===== config.mk =====
export PLATFORM = asap7
export DESIGN_NAME = ddr3_rw_arbiter
export DESIGN_NICKNAME = d
export VERILOG_FILES = /design/src/rtl/ddr3_rw_arbiter_pkg.sv /design/src/rtl/ddr3_arb_pick.sv /design/src/rtl/ddr3_rw_arbiter.sv
export SDC_FILE = /design/constraint.sdc
export NUM_CORES = 1
export LEC_CHECK = 0
export ABC_AREA = 1
export BUFFER_PORTS_ARGS = -buffer_cell BUFx2_ASAP7_75t_R
export CAP_MARGIN = 10
export CORE_MARGIN = 1.2
export CORE_UTILIZATION = 35
export CORNER = BC
export CTS_CLUSTER_SIZE = 24
export DETAILED_ROUTE_END_ITERATION = 7
export PLACE_DENSITY = 0.65
export SYNTH_ARGS = -nofsm -noshare
export SYNTH_HDL_FRONTEND = slang
export SYNTH_SLANG_ARGS = --single-unit

===== constraint.sdc =====
# times in ps, capacitances in fF
create_clock -name clock -period 210 [get_ports clock]
set_input_delay 42 -clock clock [delete_from_list [all_inputs] [get_ports clock]]
set_output_delay 42 -clock clock [all_outputs]
set_load 1 [all_outputs]

===== src/rtl/ddr3_rw_arbiter_pkg.sv =====
// Shared types and constants for the DDR3 read/write command arbiter.
// Optional policy macro: DDR3_ARB_READ_PRIORITY_EN (read-priority arbitration).
package ddr3_rw_arbiter_pkg;

  // One-hot FSM encoding.
  typedef enum logic [2:0] {
    StIdle  = 3'b001,
    StRead  = 3'b010,
    StWrite = 3'b100
  } arb_state_e;

  localparam logic DirRead  = 1'b1;
  localparam logic DirWrite = 1'b0;

  localparam int unsigned StreakMaxDefault = 4;
  localparam int unsigned StreakW          = 4;

  typedef logic [StreakW-1:0] streak_t;

  function automatic streak_t streak_sat_inc(streak_t value, streak_t limit);
    return (value >= limit) ? limit : value + 1'b1;
  endfunction

endpackage


===== src/rtl/ddr3_arb_pick.sv =====
// Combinational winner selection between read and write requesters.
// DDR3_ARB_READ_PRIORITY_EN selects read-priority; otherwise streak/round-robin.
module ddr3_arb_pick
  import ddr3_rw_arbiter_pkg::*;
#(
  parameter int unsigned STREAK_MAX = StreakMaxDefault
) (
  input  logic    rd_req,
  input  logic    wr_req,
  input  logic    last_dir,
  input  streak_t streak,
  output logic    grant_dir
);

  localparam streak_t StreakMaxW = StreakW'(STREAK_MAX);

`ifdef DDR3_ARB_READ_PRIORITY_EN
  // Streak counts contended write losses here; history direction is irrelevant.
  logic unused_last_dir;
  assign unused_last_dir = last_dir;

  always_comb begin
    grant_dir = DirRead;
    if (wr_req && !rd_req) begin
      grant_dir = DirWrite;
    end else if (rd_req && wr_req) begin
      grant_dir = (streak >= StreakMaxW) ? DirWrite : DirRead;
    end
  end
`else
  always_comb begin
    grant_dir = DirRead;
    if (wr_req && !rd_req) begin
      grant_dir = DirWrite;
    end else if (rd_req && wr_req) begin
      // Zero streak only exists straight after reset: hand the first contention to read.
      if (streak == '0) begin
        grant_dir = DirRead;
      end else if (streak < StreakMaxW) begin
        grant_dir = last_dir;
      end else begin
        grant_dir = ~last_dir;
      end
    end
  end
`endif

endmodule


===== src/rtl/ddr3_rw_arbiter.sv =====
// Two-requester DDR3 command arbiter: one registered command in flight at a time.
// Policy macro DDR3_ARB_READ_PRIORITY_EN is resolved inside ddr3_arb_pick.
module ddr3_rw_arbiter
  import ddr3_rw_arbiter_pkg::*;
#(
  parameter int unsigned ADDRS        = 32,
  parameter int unsigned AXI_ID_WIDTH = 4,
  parameter int unsigned STREAK_MAX   = StreakMaxDefault
) (
  input  logic                    clock,
  input  logic                    reset,
  input  logic                    rd_req_i,
  output logic                    rd_acc_o,
  input  logic [ADDRS-1:0]        rd_addr_i,
  input  logic [AXI_ID_WIDTH-1:0] rd_reqid_i,
  input  logic                    wr_req_i,
  output logic                    wr_acc_o,
  input  logic [ADDRS-1:0]        wr_addr_i,
  input  logic [AXI_ID_WIDTH-1:0] wr_reqid_i,
  output logic                    ctl_req_o,
  input  logic                    ctl_run_i,
  output logic                    ctl_rdwr_o,
  output logic [ADDRS-1:0]        ctl_addr_o,
  output logic [AXI_ID_WIDTH-1:0] ctl_reqid_o
);

  localparam streak_t StreakMaxW = StreakW'(STREAK_MAX);

  arb_state_e state_q, state_d;

  logic                    ctl_req_q, ctl_req_d;
  logic                    rdwr_q, rdwr_d;
  logic [ADDRS-1:0]        addr_q, addr_d;
  logic [AXI_ID_WIDTH-1:0] reqid_q, reqid_d;
  logic                    last_dir_q, last_dir_d;
  streak_t                 streak_q, streak_d;
  streak_t                 streak_upd;
  logic                    grant_dir;
  logic                    any_req;

  assign any_req = rd_req_i | wr_req_i;

  ddr3_arb_pick #(
    .STREAK_MAX (STREAK_MAX)
  ) u_pick (
    .rd_req    (rd_req_i),
    .wr_req    (wr_req_i),
    .last_dir  (last_dir_q),
    .streak    (streak_q),
    .grant_dir (grant_dir)
  );

  // FSM state register.
  always_ff @(posedge clock) begin
    if (reset) begin
      state_q <= StIdle;
    end else begin
      state_q <= state_d;
    end
  end

  // FSM next state.
  always_comb begin
    state_d = state_q;
    unique case (state_q)
      StIdle: begin
        if (any_req) begin
          state_d = (grant_dir == DirRead) ? StRead : StWrite;
        end
      end
      StRead, StWrite: begin
        if (ctl_run_i) begin
          state_d = StIdle;
        end
      end
      default: state_d = StIdle;
    endcase
  end

  // FSM outputs: dequeue strobes coincide with the controller accept.
  always_comb begin
    rd_acc_o = 1'b0;
    wr_acc_o = 1'b0;
    unique case (state_q)
      StRead:  rd_acc_o = ctl_req_q & ctl_run_i & ~reset;
      StWrite: wr_acc_o = ctl_req_q & ctl_run_i & ~reset;
      default: ;
    endcase
  end

  // History update applied on every grant.
  always_comb begin
`ifdef DDR3_ARB_READ_PRIORITY_EN
    if (grant_dir == DirWrite) begin
      streak_upd = '0;
    end else if (rd_req_i && wr_req_i) begin
      streak_upd = streak_sat_inc(streak_q, StreakMaxW);
    end else begin
      streak_upd = streak_q;
    end
`else
    if (grant_dir != last_dir_q) begin
      streak_upd = StreakW'(1);
    end else begin
      streak_upd = streak_sat_inc(streak_q, StreakMaxW);
    end
`endif
  end

  // Command and history next state.
  always_comb begin
    ctl_req_d  = ctl_req_q;
    rdwr_d     = rdwr_q;
    addr_d     = addr_q;
    reqid_d    = reqid_q;
    last_dir_d = last_dir_q;
    streak_d   = streak_q;
    unique case (state_q)
      StIdle: begin
        if (any_req) begin
          ctl_req_d  = 1'b1;
          rdwr_d     = grant_dir;
          addr_d     = (grant_dir == DirRead) ? rd_addr_i : wr_addr_i;
          reqid_d    = (grant_dir == DirRead) ? rd_reqid_i : wr_reqid_i;
          last_dir_d = grant_dir;
          streak_d   = streak_upd;
        end
      end
      StRead, StWrite: begin
        if (ctl_run_i) begin
          ctl_req_d = 1'b0;
        end
      end
      default: ctl_req_d = 1'b0;
    endcase
  end

  always_ff @(posedge clock) begin
    if (reset) begin
      ctl_req_q  <= 1'b0;
      rdwr_q     <= DirWrite;
      addr_q     <= '0;
      reqid_q    <= '0;
      last_dir_q <= DirWrite;
      streak_q   <= '0;
    end else begin
      ctl_req_q  <= ctl_req_d;
      rdwr_q     <= rdwr_d;
      addr_q     <= addr_d;
      reqid_q    <= reqid_d;
      last_dir_q <= last_dir_d;
      streak_q   <= streak_d;
    end
  end

  assign ctl_req_o   = ctl_req_q;
  assign ctl_rdwr_o  = rdwr_q;
  assign ctl_addr_o  = addr_q;
  assign ctl_reqid_o = reqid_q;

`ifdef __icarus
  // Flags a requester that drops its request before it was consumed.
  logic rd_pend_q, wr_pend_q;
  always_ff @(posedge clock) begin
    if (reset) begin
      rd_pend_q <= 1'b0;
      wr_pend_q <= 1'b0;
    end else begin
      rd_pend_q <= rd_req_i & ~rd_acc_o;
      wr_pend_q <= wr_req_i & ~wr_acc_o;
      if (rd_pend_q && !rd_req_i) $error("ddr3_rw_arbiter: read request withdrawn");
      if (wr_pend_q && !wr_req_i) $error("ddr3_rw_arbiter: write request withdrawn");
    end
  end
`endif

endmodule


==> results of run 1 <==
==> per-layer routing <==
metal / part of all wire (%) / wire length (um)
M7: 0 / 0
M2: 39 / 332
M3: 41 / 354
M6: 0 / 0
M5: 6.9 / 59
M4: 13 / 112
==> synthesized netlist by cell type, drive strengths merged <==
cell type	count
NOR2	3
DFFHQN	44
OA211	1
AND4	2
NAND3	2
INV	54
AOI21	7
AND3	3
OAI21	6
OR4	1
BUF	20
NAND2	7
AO21	39
AND2	41
OA21	74
==> report_power, final <==
part	internal, mW	switching (mW)
logic	0.240	0.201
registers	0.401	0.0200
clock network	0.0735	0.107
total	0.714	0.328
==> worst max path at each step <==
stage,start,end,slack (ps)
CTS,state_q[2],wr_acc_o,10
global placement,streak_q[2],ctl_addr_o[2],28
floorplan,last_dir_q,ctl_addr_o[0],39
detailed placement,last_dir_q,ctl_addr_o[2],29
global route,state_q[2],wr_acc_o,3
finish,state_q[2],wr_acc_o,10
==> cell families after synthesis <==
kind of cell,share of synthesized area (%)
AOI/OAI and AO/OA,35.75
and+or+nand+nor,15.68
buffers and inverters,12.16
DFF,36.41
==> stage by stage <==
| stage | total power [mW] | utilization, % |
|---|---|---|
| after floorplan | 0.7759 | - |
| after global placement | 0.8757 | 45.89 |
| after detailed placement | 0.8778 | 45.89 |
| after CTS | 1.050 | 46.65 |
| after global routing | 1.081 | 46.65 |
| final | 1.042 | 46.65 |
==> worst reg2reg max path, delay by kind of cell (launching register included) <==
kind	cells	stage delay, ps
compound gates	2	49
simple gates	2	36
flops	1	45
buf+inv	3	44
==> cell usage in the layout (no fill, tap or decap) <==
cell / n
AND2x2: 39
AND2x4: 2
AND3x1: 3
AND4x1: 2
AO21x1: 39
AOI21x1: 7
BUFx12: 1
BUFx2: 122
BUFx3: 4
BUFx6f: 2
DFFHQNx1: 44
INVx1: 52
INVx2: 1
INVx3: 2
NAND2x1: 6
NAND2x2: 1
NAND3x1: 2
NOR2x1: 3
OA211x2: 1
OA21x2: 74
OAI21x1: 6
OR4x1: 1
==> final cells by class <==
class / instances / share of cell area [%]
multi-input cells: 186 / 40.01
flip-flops and latches: 44 / 28.32
repair buffers: 122 / 20.08
inverters: 54 / 5.311
well taps: 72 / 4.635
clock buffers: 7 / 1.481
clock inverters: 1 / 0.1609
==> flip-flops by register name, indices dropped and copies added, names as in the netlist <==
register,flops
ctl_addr_o,32
ctl_reqid_o,4
state_q,3
streak_q,3
ctl_req_o,1
last_dir_q,1
==> summary.md, run 1 <==
| Metric | Value |
|---|---|
| DRC Markers | 0 |
| R2R Path End | ctl_addr_o[31] |
| CP cell instances | INVx1 -> AND3x1 -> AND4x1 -> BUFx2 |
| Status | complete, no violations |
| Die H | 12.43 um |
| Remaining Overflow, GRT | 0 |
| Power per cell area | 23000 mW/mm^2 |
| Multi-input combinational cell area | 18.12 um^2 |
| CP max-delay cell | DFFHQNx1 |
| Root buf cell | BUFx2 |
| # IOs | 117 |
| H-tree depth | 2 |
| Total clock sinks | 44 |
| Aggregate global-route resource usage | 6.662% |
| Post-CTS Setup Repair Bufs | 0 |
| M2 usage | 14.96% |
| M4 usage in global routing | 2.804% |
| Worst Path Max Fanout | 3 |
| Clock buffer depth | 2 |
| Crit path DAT | 158 ps |
| Clock period minus worst slack | 200.4 ps |
| Warnings, synthesis | 1 |
| Max-slew violations | 0 |
| Setup Crit Path Kind | reg2out |
| Register Area | 12.83 um^2 |
| Hold Path Stages | 2 |
| Die width | 12.43 um |
| Layout Skew | 3.126 ps |
| Synthesized Nets | 381 |
| HPWL Detailed | 637.5 um |
| Leading area contributor after synthesis | DFFHQNx1 |
| R2R cell count | 7 |
| Worst Hold Margin | 12.38 ps |
| Crit path launch type | flip-flop |
| Peak per-stage delay on the critical path | 45 ps |
| Initial DRC count | 59 |
| Setup ws final | 9.647 ps |
| GR peak layer | M2 |
| Max VDD drop | 0.006186 V |
| Setup WS pre-CTS | 28.99 ps |
| Post-route non-filler standard cell count | 486 |
| Filler instances | 557 |
| PostCTS Resize Cnt | 0 |
| Mapped Area | 35.24 um^2 |
| Worst Path Buf+Inv | 2 |
| Drt pass-1 iters | 2 |
| Worst-skew pair later-pin latency | 40 ps |
| CTS Hold Bufs | 0 |
| Synth area leaders | DFFHQNx1 (36%), OA21x2 (21%), AND2x2 (9.7%) |
| CTS tree | done |
| Number of global-route vias before repair | 2965 |
| Share of cells above drive strength 1 | 60.14% |
| Final Cycle Share | 95.41% |
| Dpl cell area | 44.56 um^2 |
| Via/cell ratio | 6.035 |
| Design area | 45.30 um^2 |
| Hold Crit Class | in2reg |
| Inserted Clock Buffers | 5 |
| Final Net Count | 490 |
| Maximum clock frequency | 4991 MHz |
| Final hold viol count | 0 |
| # diodes | 0 |
| Setup TNS | 0 ps |
| Worst flop-to-flop path startpoint | state_q[0] |
| Synth unique cells | 22 |
| WP data required | 168 ps |
| RSZ-0062 raised after global routing | no |
| Remaining antenna violation count | 0 |
| Measured slew at the worst slew-check pin | 64.87 ps |
| Number of max-cap violations | 0 |
| Register area share after synthesis | 36.41% |
| Worst-path clk slew | 29 ps |
| Crit. End Element | output pin |
| Grt M3 use | 12.30% |
| Worst path depth | 4 |
| # setup viols final | 0 |
| Largest net degree at the start of global routing | 42 |
| Syn Area/Cell | 0.1159 um^2 |
| Syn Inst Count | 304 |
| Wire length per cell | 1.767 um |
| Hold Crit Endpoint | ctl_req_o |
| Worst path top cell family by delay | flip-flops |
| Row count | 36 |
| Via count | 2933 |
| Placed cells | 478 |
| Share of the synthesized area in the top cell type | 36.41% |
| First-pass GRT wire length | 1332 um |
| Port Buffers | 116 |
| Hold_sp | reset |
| Setup slack, reg-to-reg | 30 ps |
| Routability cong. | 0.5348 |
| Starting density of the core | 36.29% |
| Die ar. | 154.6 um^2 |
| Rel. slew slack | 79.73% |
| Pleak | 27.43 nW |
| Core area | 97.10 um^2 |
| Syn-to-layout area delta | 28.55% |
| Final WL | 859 um |
| Synth Register Bits | 44 |
(Power assumes the default switching activity.)
==> run 2: changes to the inputs <==
--- a/config.mk
+++ b/config.mk
@@ -8,12 +8,13 @@
 export ABC_AREA = 1
 export BUFFER_PORTS_ARGS = -buffer_cell BUFx2_ASAP7_75t_R
 export CAP_MARGIN = 10
+export CORE_ASPECT_RATIO = 1.1
 export CORE_MARGIN = 1.2
-export CORE_UTILIZATION = 35
+export CORE_UTILIZATION = 49
 export CORNER = BC
 export CTS_CLUSTER_SIZE = 24
 export DETAILED_ROUTE_END_ITERATION = 7
-export PLACE_DENSITY = 0.65
+export PLACE_DENSITY = 0.84
 export SYNTH_ARGS = -nofsm -noshare
 export SYNTH_HDL_FRONTEND = slang
 export SYNTH_SLANG_ARGS = --single-unit
==> run 2 against run 1 <==
Net effect: critical path depth unchanged; wire length shrank 6.1%; critical endpoint unchanged; setup slack improved by 0.14 ps; register-to-register slack got worse by 6 ps; highest routed layer unchanged.
==> summary.md, run 2 (synthesis gave the netlist of run 1 again) <==
| Metric | Value |
|---|---|
| Routability cong. | 0.5434 (+1.6%) |
| Worst Path Max Fanout | 3 (unchanged) |
| Post-CTS Setup Repair Bufs | 0 (unchanged) |
| Crit path launch type | flip-flop |
| H-tree depth | 2 (unchanged) |
| # diodes | 0 (unchanged) |
| # IOs | 117 (unchanged) |
| Commonest non-fill, non-tap cells in the layout | BUFx2 (123), OA21x2 (74), INVx1 (52), DFFHQNx1 (44) |
| CP cell instances | INVx1 -> AND3x1 -> AND4x1 -> BUFx2 |
| Dpl cell area | 44.50 um^2 (-0.13%) |
| Placed cells | 472 (-1.3%) |
| Core area | 69.05 um^2 (-29%) |
| Status | complete, no violations |
| PostCTS Resize Cnt | 0 (unchanged) |
| Final hold viol count | 0 (unchanged) |
| Number of max-cap violations | 0 (unchanged) |
| Die ar. | 118.4 um^2 (-23%) |
| Via count | 2965 (+1.1%) |
| RSZ-0062 raised after global routing | no |
| Setup ws final | 9.788 ps (+0.1411 ps) |
| Remaining antenna violation count | 0 (unchanged) |
| Most common cell after layout, fill and taps aside | BUFx2 |
| Clock period minus worst slack | 200.2 ps (-0.1411 ps) |
| CP max-delay cell | DFFHQNx1 |
| WP data required | 168 ps (about the same) |
| Measured slew at the worst slew-check pin | 70.56 ps (+5.699 ps) |
| Setup TNS | 0 ps (unchanged) |
| Post-route non-filler standard cell count | 480 (-1.2%) |
| Port Buffers | 116 (unchanged) |
| Power per cell area | 22620 mW/mm^2 (-1.7%) |
| DRC Markers | 0 (unchanged) |
| CTS Hold Bufs | 0 (unchanged) |
| Worst Hold Margin | 12.23 ps (-0.1444 ps) |
| Remaining Overflow, GRT | 0 (unchanged) |
| Row count | 32 (-11%) |
| Hold Crit Class | in2reg |
| Worst-skew pair later-pin latency | 40 ps (about the same) |
| Crit. End Element | output pin |
| Largest net degree at the start of global routing | 43 (+2.4%) |
| Wire length per cell | 1.681 um (-4.9%) |
| HPWL Detailed | 623.7 um (-2.2%) |
| Aggregate global-route resource usage | 8.355% (+1.7 points) |
| Root buf cell | BUFx2 |
| Setup Crit Path Kind | reg2out |
| Clock buffer depth | 2 (unchanged) |
| # setup viols final | 0 (unchanged) |
| Pleak | 27.44 nW (about the same) |
| Drt pass-1 iters | 2 (unchanged) |
| Peak per-stage delay on the critical path | 46 ps (about the same) |
| Final Cycle Share | 95.34% (about the same) |
| First-pass GRT wire length | 1284 um (-3.6%) |
| Crit path DAT | 158 ps (about the same) |
| Final Net Count | 492 (+0.41%) |
| Number of global-route vias before repair | 2942 (-0.78%) |
| Max VDD drop | 0.004966 V (-20%) |
| Max-slew violations | 0 (unchanged) |
| Final WL | 807 um (-6.1%) |
| Rel. slew slack | 77.95% (-1.8 points) |
| Total clock sinks | 44 (unchanged) |
| Share of cells above drive strength 1 | 60.34% (+0.19 points) |
| Setup slack, reg-to-reg | 24 ps (-6 ps) |
| CTS tree | done |
| Die H | 11.29 um (-9.2%) |
| Inserted Clock Buffers | 5 (unchanged) |
| Max reg flops | 32 (unchanged) |
| Setup WS pre-CTS | 28.81 ps (-0.1834 ps) |
| Worst-path clk slew | 29 ps (about the same) |
| Initial DRC count | 55 (-6.8%) |
| Die width | 10.49 um (-16%) |
| Maximum clock frequency | 4995 MHz (about the same) |
| Design area | 45.13 um^2 (-0.39%) |
| Syn-to-layout area delta | 28.05% |
| Via/cell ratio | 6.177 (+2.4%) |
| Starting density of the core | 51.03% (+15 points) |
| Layout Skew | 3.792 ps (+0.6659 ps) |
-- run 2: layer usage --
layer / global-route usage [%] / wire [um] / vias to the layer above
M1: - / - / 1198
M2: 16.95 / 286 / 1486
M4: 2.620 / 73 / 83
M7: 0 / 0 / -
M5: 5.341 / 86 / 0
M6: 0 / 0 / 0
M3: 16.14 / 361 / 198
-- run 2: critical path, delay by kind of cell, from the launching register on --
family / cells / cell delay, ps
buffers and inverters: 2 / 28
AND/OR/NAND/NOR: 2 / 43
flip-flops: 1 / 46
-- run 2: power by group --
| group | total [mW] | switching [mW] | internal, mW |
|---|---|---|---|
| combinational | 0.442 | 0.200 | 0.242 |
| clock | 0.158 | 0.102 | 0.0559 |
| sequential | 0.421 | 0.0203 | 0.401 |
| total | 1.02 | 0.322 | 0.699 |
-- run 2: cell type report --
| class | count | area, um^2 |
|---|---|---|
| Fill cell | 389 | 23.93 |
| Timing Repair Buffer | 124 | 9.273 |
| Sequential cell | 44 | 12.83 |
| Tap cell | 64 | 1.866 |
| Inverter | 54 | 2.406 |
| Multi-Input combinational cell | 186 | 18.12 |
| Clock buffer | 8 | 0.6269 |
-- run 2: metrics by stage --
step                      utilization [%]  power (mW)
after floorplan                         -      0.7759
after global placement              64.44      0.8735
after detailed placement            64.44      0.8779
after CTS                           65.35       1.026
after global routing                65.35       1.057
final                               65.35       1.021
-- run 2: worst paths after layout --
kind,cells after the start,end,startpoint
setup reg to reg,6,ctl_addr_o[17],last_dir_q
setup / recovery,4,wr_acc_o,state_q[2]
hold reg to reg,3,ctl_req_o,ctl_req_o
hold / removal,2,ctl_req_o,reset
==> run 3: changes to the inputs <==
--- a/config.mk
+++ b/config.mk
@@ -15,6 +15,7 @@
 export CTS_CLUSTER_SIZE = 24
 export DETAILED_ROUTE_END_ITERATION = 7
 export PLACE_DENSITY = 0.84
+export SETUP_SLACK_MARGIN = 40.0
 export SYNTH_ARGS = -nofsm -noshare
 export SYNTH_HDL_FRONTEND = slang
 export SYNTH_SLANG_ARGS = --single-unit
==> run 3 against run 2 <==
Net effect: count of clock-buffer cells in the layout is 1 lower; first-iteration DRC count down 25%; non-clock buffer count grew 15; global-route usage up 0.11 points; die area unchanged; critical path type unchanged; largest power group unchanged.
==> summary.md, run 3 (synthesis gave the netlist of run 1 again) <==
| Metric | Value |
|---|---|
| Status | complete, no violations |
| Worst Path Buf+Inv | 2 (unchanged) |
| Most Frequent Cell on Critical Path | BUFx3 |
| RSZ-0062 raised after global routing | yes |
| Crit path DAT | 155 ps (-3 ps) |
| Worst flop-to-flop path startpoint | streak_q[1] |
| First-pass GRT wire length | 1299 um (+1.2%) |
| Total clock sinks | 44 (unchanged) |
| Layout Skew | 3.089 ps (-0.7029 ps) |
| Number of global-route vias before repair | 2965 (+0.78%) |
| Pleak | 31.18 nW (+14%) |
| Remaining antenna violation count | 0 (unchanged) |
| CP cell instances | BUFx3 -> AND3x1 -> AND4x1 -> BUFx3 |
| Rel. slew slack | 85.44% (+7.5 points) |
| Worst-path clk slew | 29 ps (about the same) |
| Dpl cell area | 44.38 um^2 (-0.26%) |
| Die H | 11.29 um (unchanged) |
| Worst path top cell family by delay | flip-flops |
| Remaining Overflow, GRT | 0 (unchanged) |
| Die width | 10.49 um (unchanged) |
| Clock buffer depth | 2 (unchanged) |
| Final Net Count | 510 (+3.7%) |
| # IOs | 117 (unchanged) |
| Util after Layout | 70.02% (+4.7 points) |
| Power per cell area | 22840 mW/mm^2 (+0.97%) |
| Commonest non-fill, non-tap cells in the layout | BUFx2 (121), OA21x2 (74), INVx1 (52), DFFHQNx1 (44), AO21x1 (39) |
| HPWL Detailed | 610 um (-2.2%) |
| Die ar. | 118.4 um^2 (unchanged) |
| Row count | 32 (unchanged) |
| Final WL | 883 um (+9.4%) |
| Crit path launch type | flip-flop |
| Peak per-stage delay on the critical path | 45 ps (-2 ps) |
| Clock period minus worst slack | 197.4 ps (-2.817 ps) |
| Root buf cell | BUFx2 |
| Measured slew at the worst slew-check pin | 46.59 ps (-23.98 ps) |
| Via/cell ratio | 6.147 (-0.49%) |
| Final hold viol count | 0 (unchanged) |
| Share of cells above drive strength 1 | 61.98% (+1.6 points) |
| Wire length per cell | 1.773 um (+5.5%) |
| Crit. End Element | output pin |
| Hold_sp | reset |
| # setup viols final | 0 (unchanged) |
| Setup Crit Path Kind | reg2out |
| Worst-skew pair later-pin latency | 40 ps (about the same) |
| Via count | 3061 (+3.2%) |
| CTS Hold Bufs | 0 (unchanged) |
| Port Buffers | 116 (unchanged) |
| Max-slew violations | 0 (unchanged) |
| Setup TNS | 0 ps (unchanged) |
| Worst Path Max Fanout | 2 (-1) |
| Largest net degree at the start of global routing | 42 (-2.3%) |
| # diodes | 0 (unchanged) |
| Maximum clock frequency | 5066 MHz (+1.4%) |
| Aggregate global-route resource usage | 8.469% (+0.11 points) |
| Inserted Clock Buffers | 5 (unchanged) |
| CP max-delay cell | DFFHQNx1 |
| CTS tree | done |
| Most common cell after layout, fill and taps aside | BUFx2 |
| Setup crit start | state_q[2] |
| Final Cycle Share | 94.00% (-1.3 points) |
| Max VDD drop | 0.005602 V (+13%) |
| Syn-to-layout area delta | 37.19% |
| Power, Total | 1.104 mW (+8.2%) |
| Core area | 69.05 um^2 (unchanged) |
| Number of max-cap violations | 0 (unchanged) |
| Routability cong. | 0.5321 (-2.1%) |
| Drt pass-1 iters | 2 (unchanged) |
| Max reg flops | 32 (unchanged) |
| Initial DRC count | 41 (-25%) |
| Hold Crit Class | in2reg |
| Design area | 48.35 um^2 (+7.1%) |
| WP data required | 168 ps (about the same) |
| Starting density of the core | 51.03% (unchanged) |
| DRC Markers | 0 (unchanged) |
| Worst Hold Margin | 12.01 ps (-0.2238 ps) |
| Filler instances | 371 (-4.6%) |
| H-tree depth | 2 (unchanged) |
## run 3: per-layer routing
metal / routed length [um] / track usage, %
M7: 0 / 0
M6: 0 / 0
M3: 416 / 16.59
M2: 304 / 17.56
M4: 94 / 3.471
M5: 66 / 3.799
## run 3: area by class of cell
| cell class | instances | area [um^2] | area share (%) |
|---|---|---|---|
| clock buffer | 7 | 0.6707 | 1.387 |
| sequential | 44 | 12.83 | 26.54 |
| inverter | 54 | 2.479 | 5.127 |
| clock inverter | 1 | 0.07290 | 0.1508 |
| timing repair buffer | 139 | 11.63 | 24.07 |
| tap | 64 | 1.866 | 3.860 |
| multi-input combinational | 186 | 18.47 | 38.21 |
| timing repair inverter | 3 | 0.3208 | 0.6634 |
## run 3: what timing repair did
item / 4_1_cts / 5_1_grt
pin swaps: 0 / 11
setup endpoints to repair: 39 / 42
setup buffers: 5 / 6
gates cloned: 0 / 9
gates resized for setup: 4 / 32
## run 3: final timing paths
path / end / slack, ps / cells after the start
hold reg to reg: ctl_req_o / 50 / 3
setup / recovery: rd_acc_o / 13 / 4
setup reg to reg: ctl_addr_o[15] / 30 / 8
hold / removal: state_q[1] / 12 / 2
## run 3: metrics by stage
step                      setup WS, ps  instances
after floorplan                  38.81        304
after global placement           34.78        470
after detailed placement         33.11        470
after CTS                        13.51        483
after global routing             6.169        498
final                            12.61        498
## run 3: power breakdown
| group | internal (mW) | switching (mW) | total, mW | leakage, nW |
|---|---|---|---|---|
| combinational | 0.282 | 0.221 | 0.504 | 23.6 |
| clock | 0.0735 | 0.107 | 0.181 | 0.538 |
| sequential | 0.401 | 0.0190 | 0.420 | 7.05 |
| total | 0.756 | 0.348 | 1.10 | 31.2 |
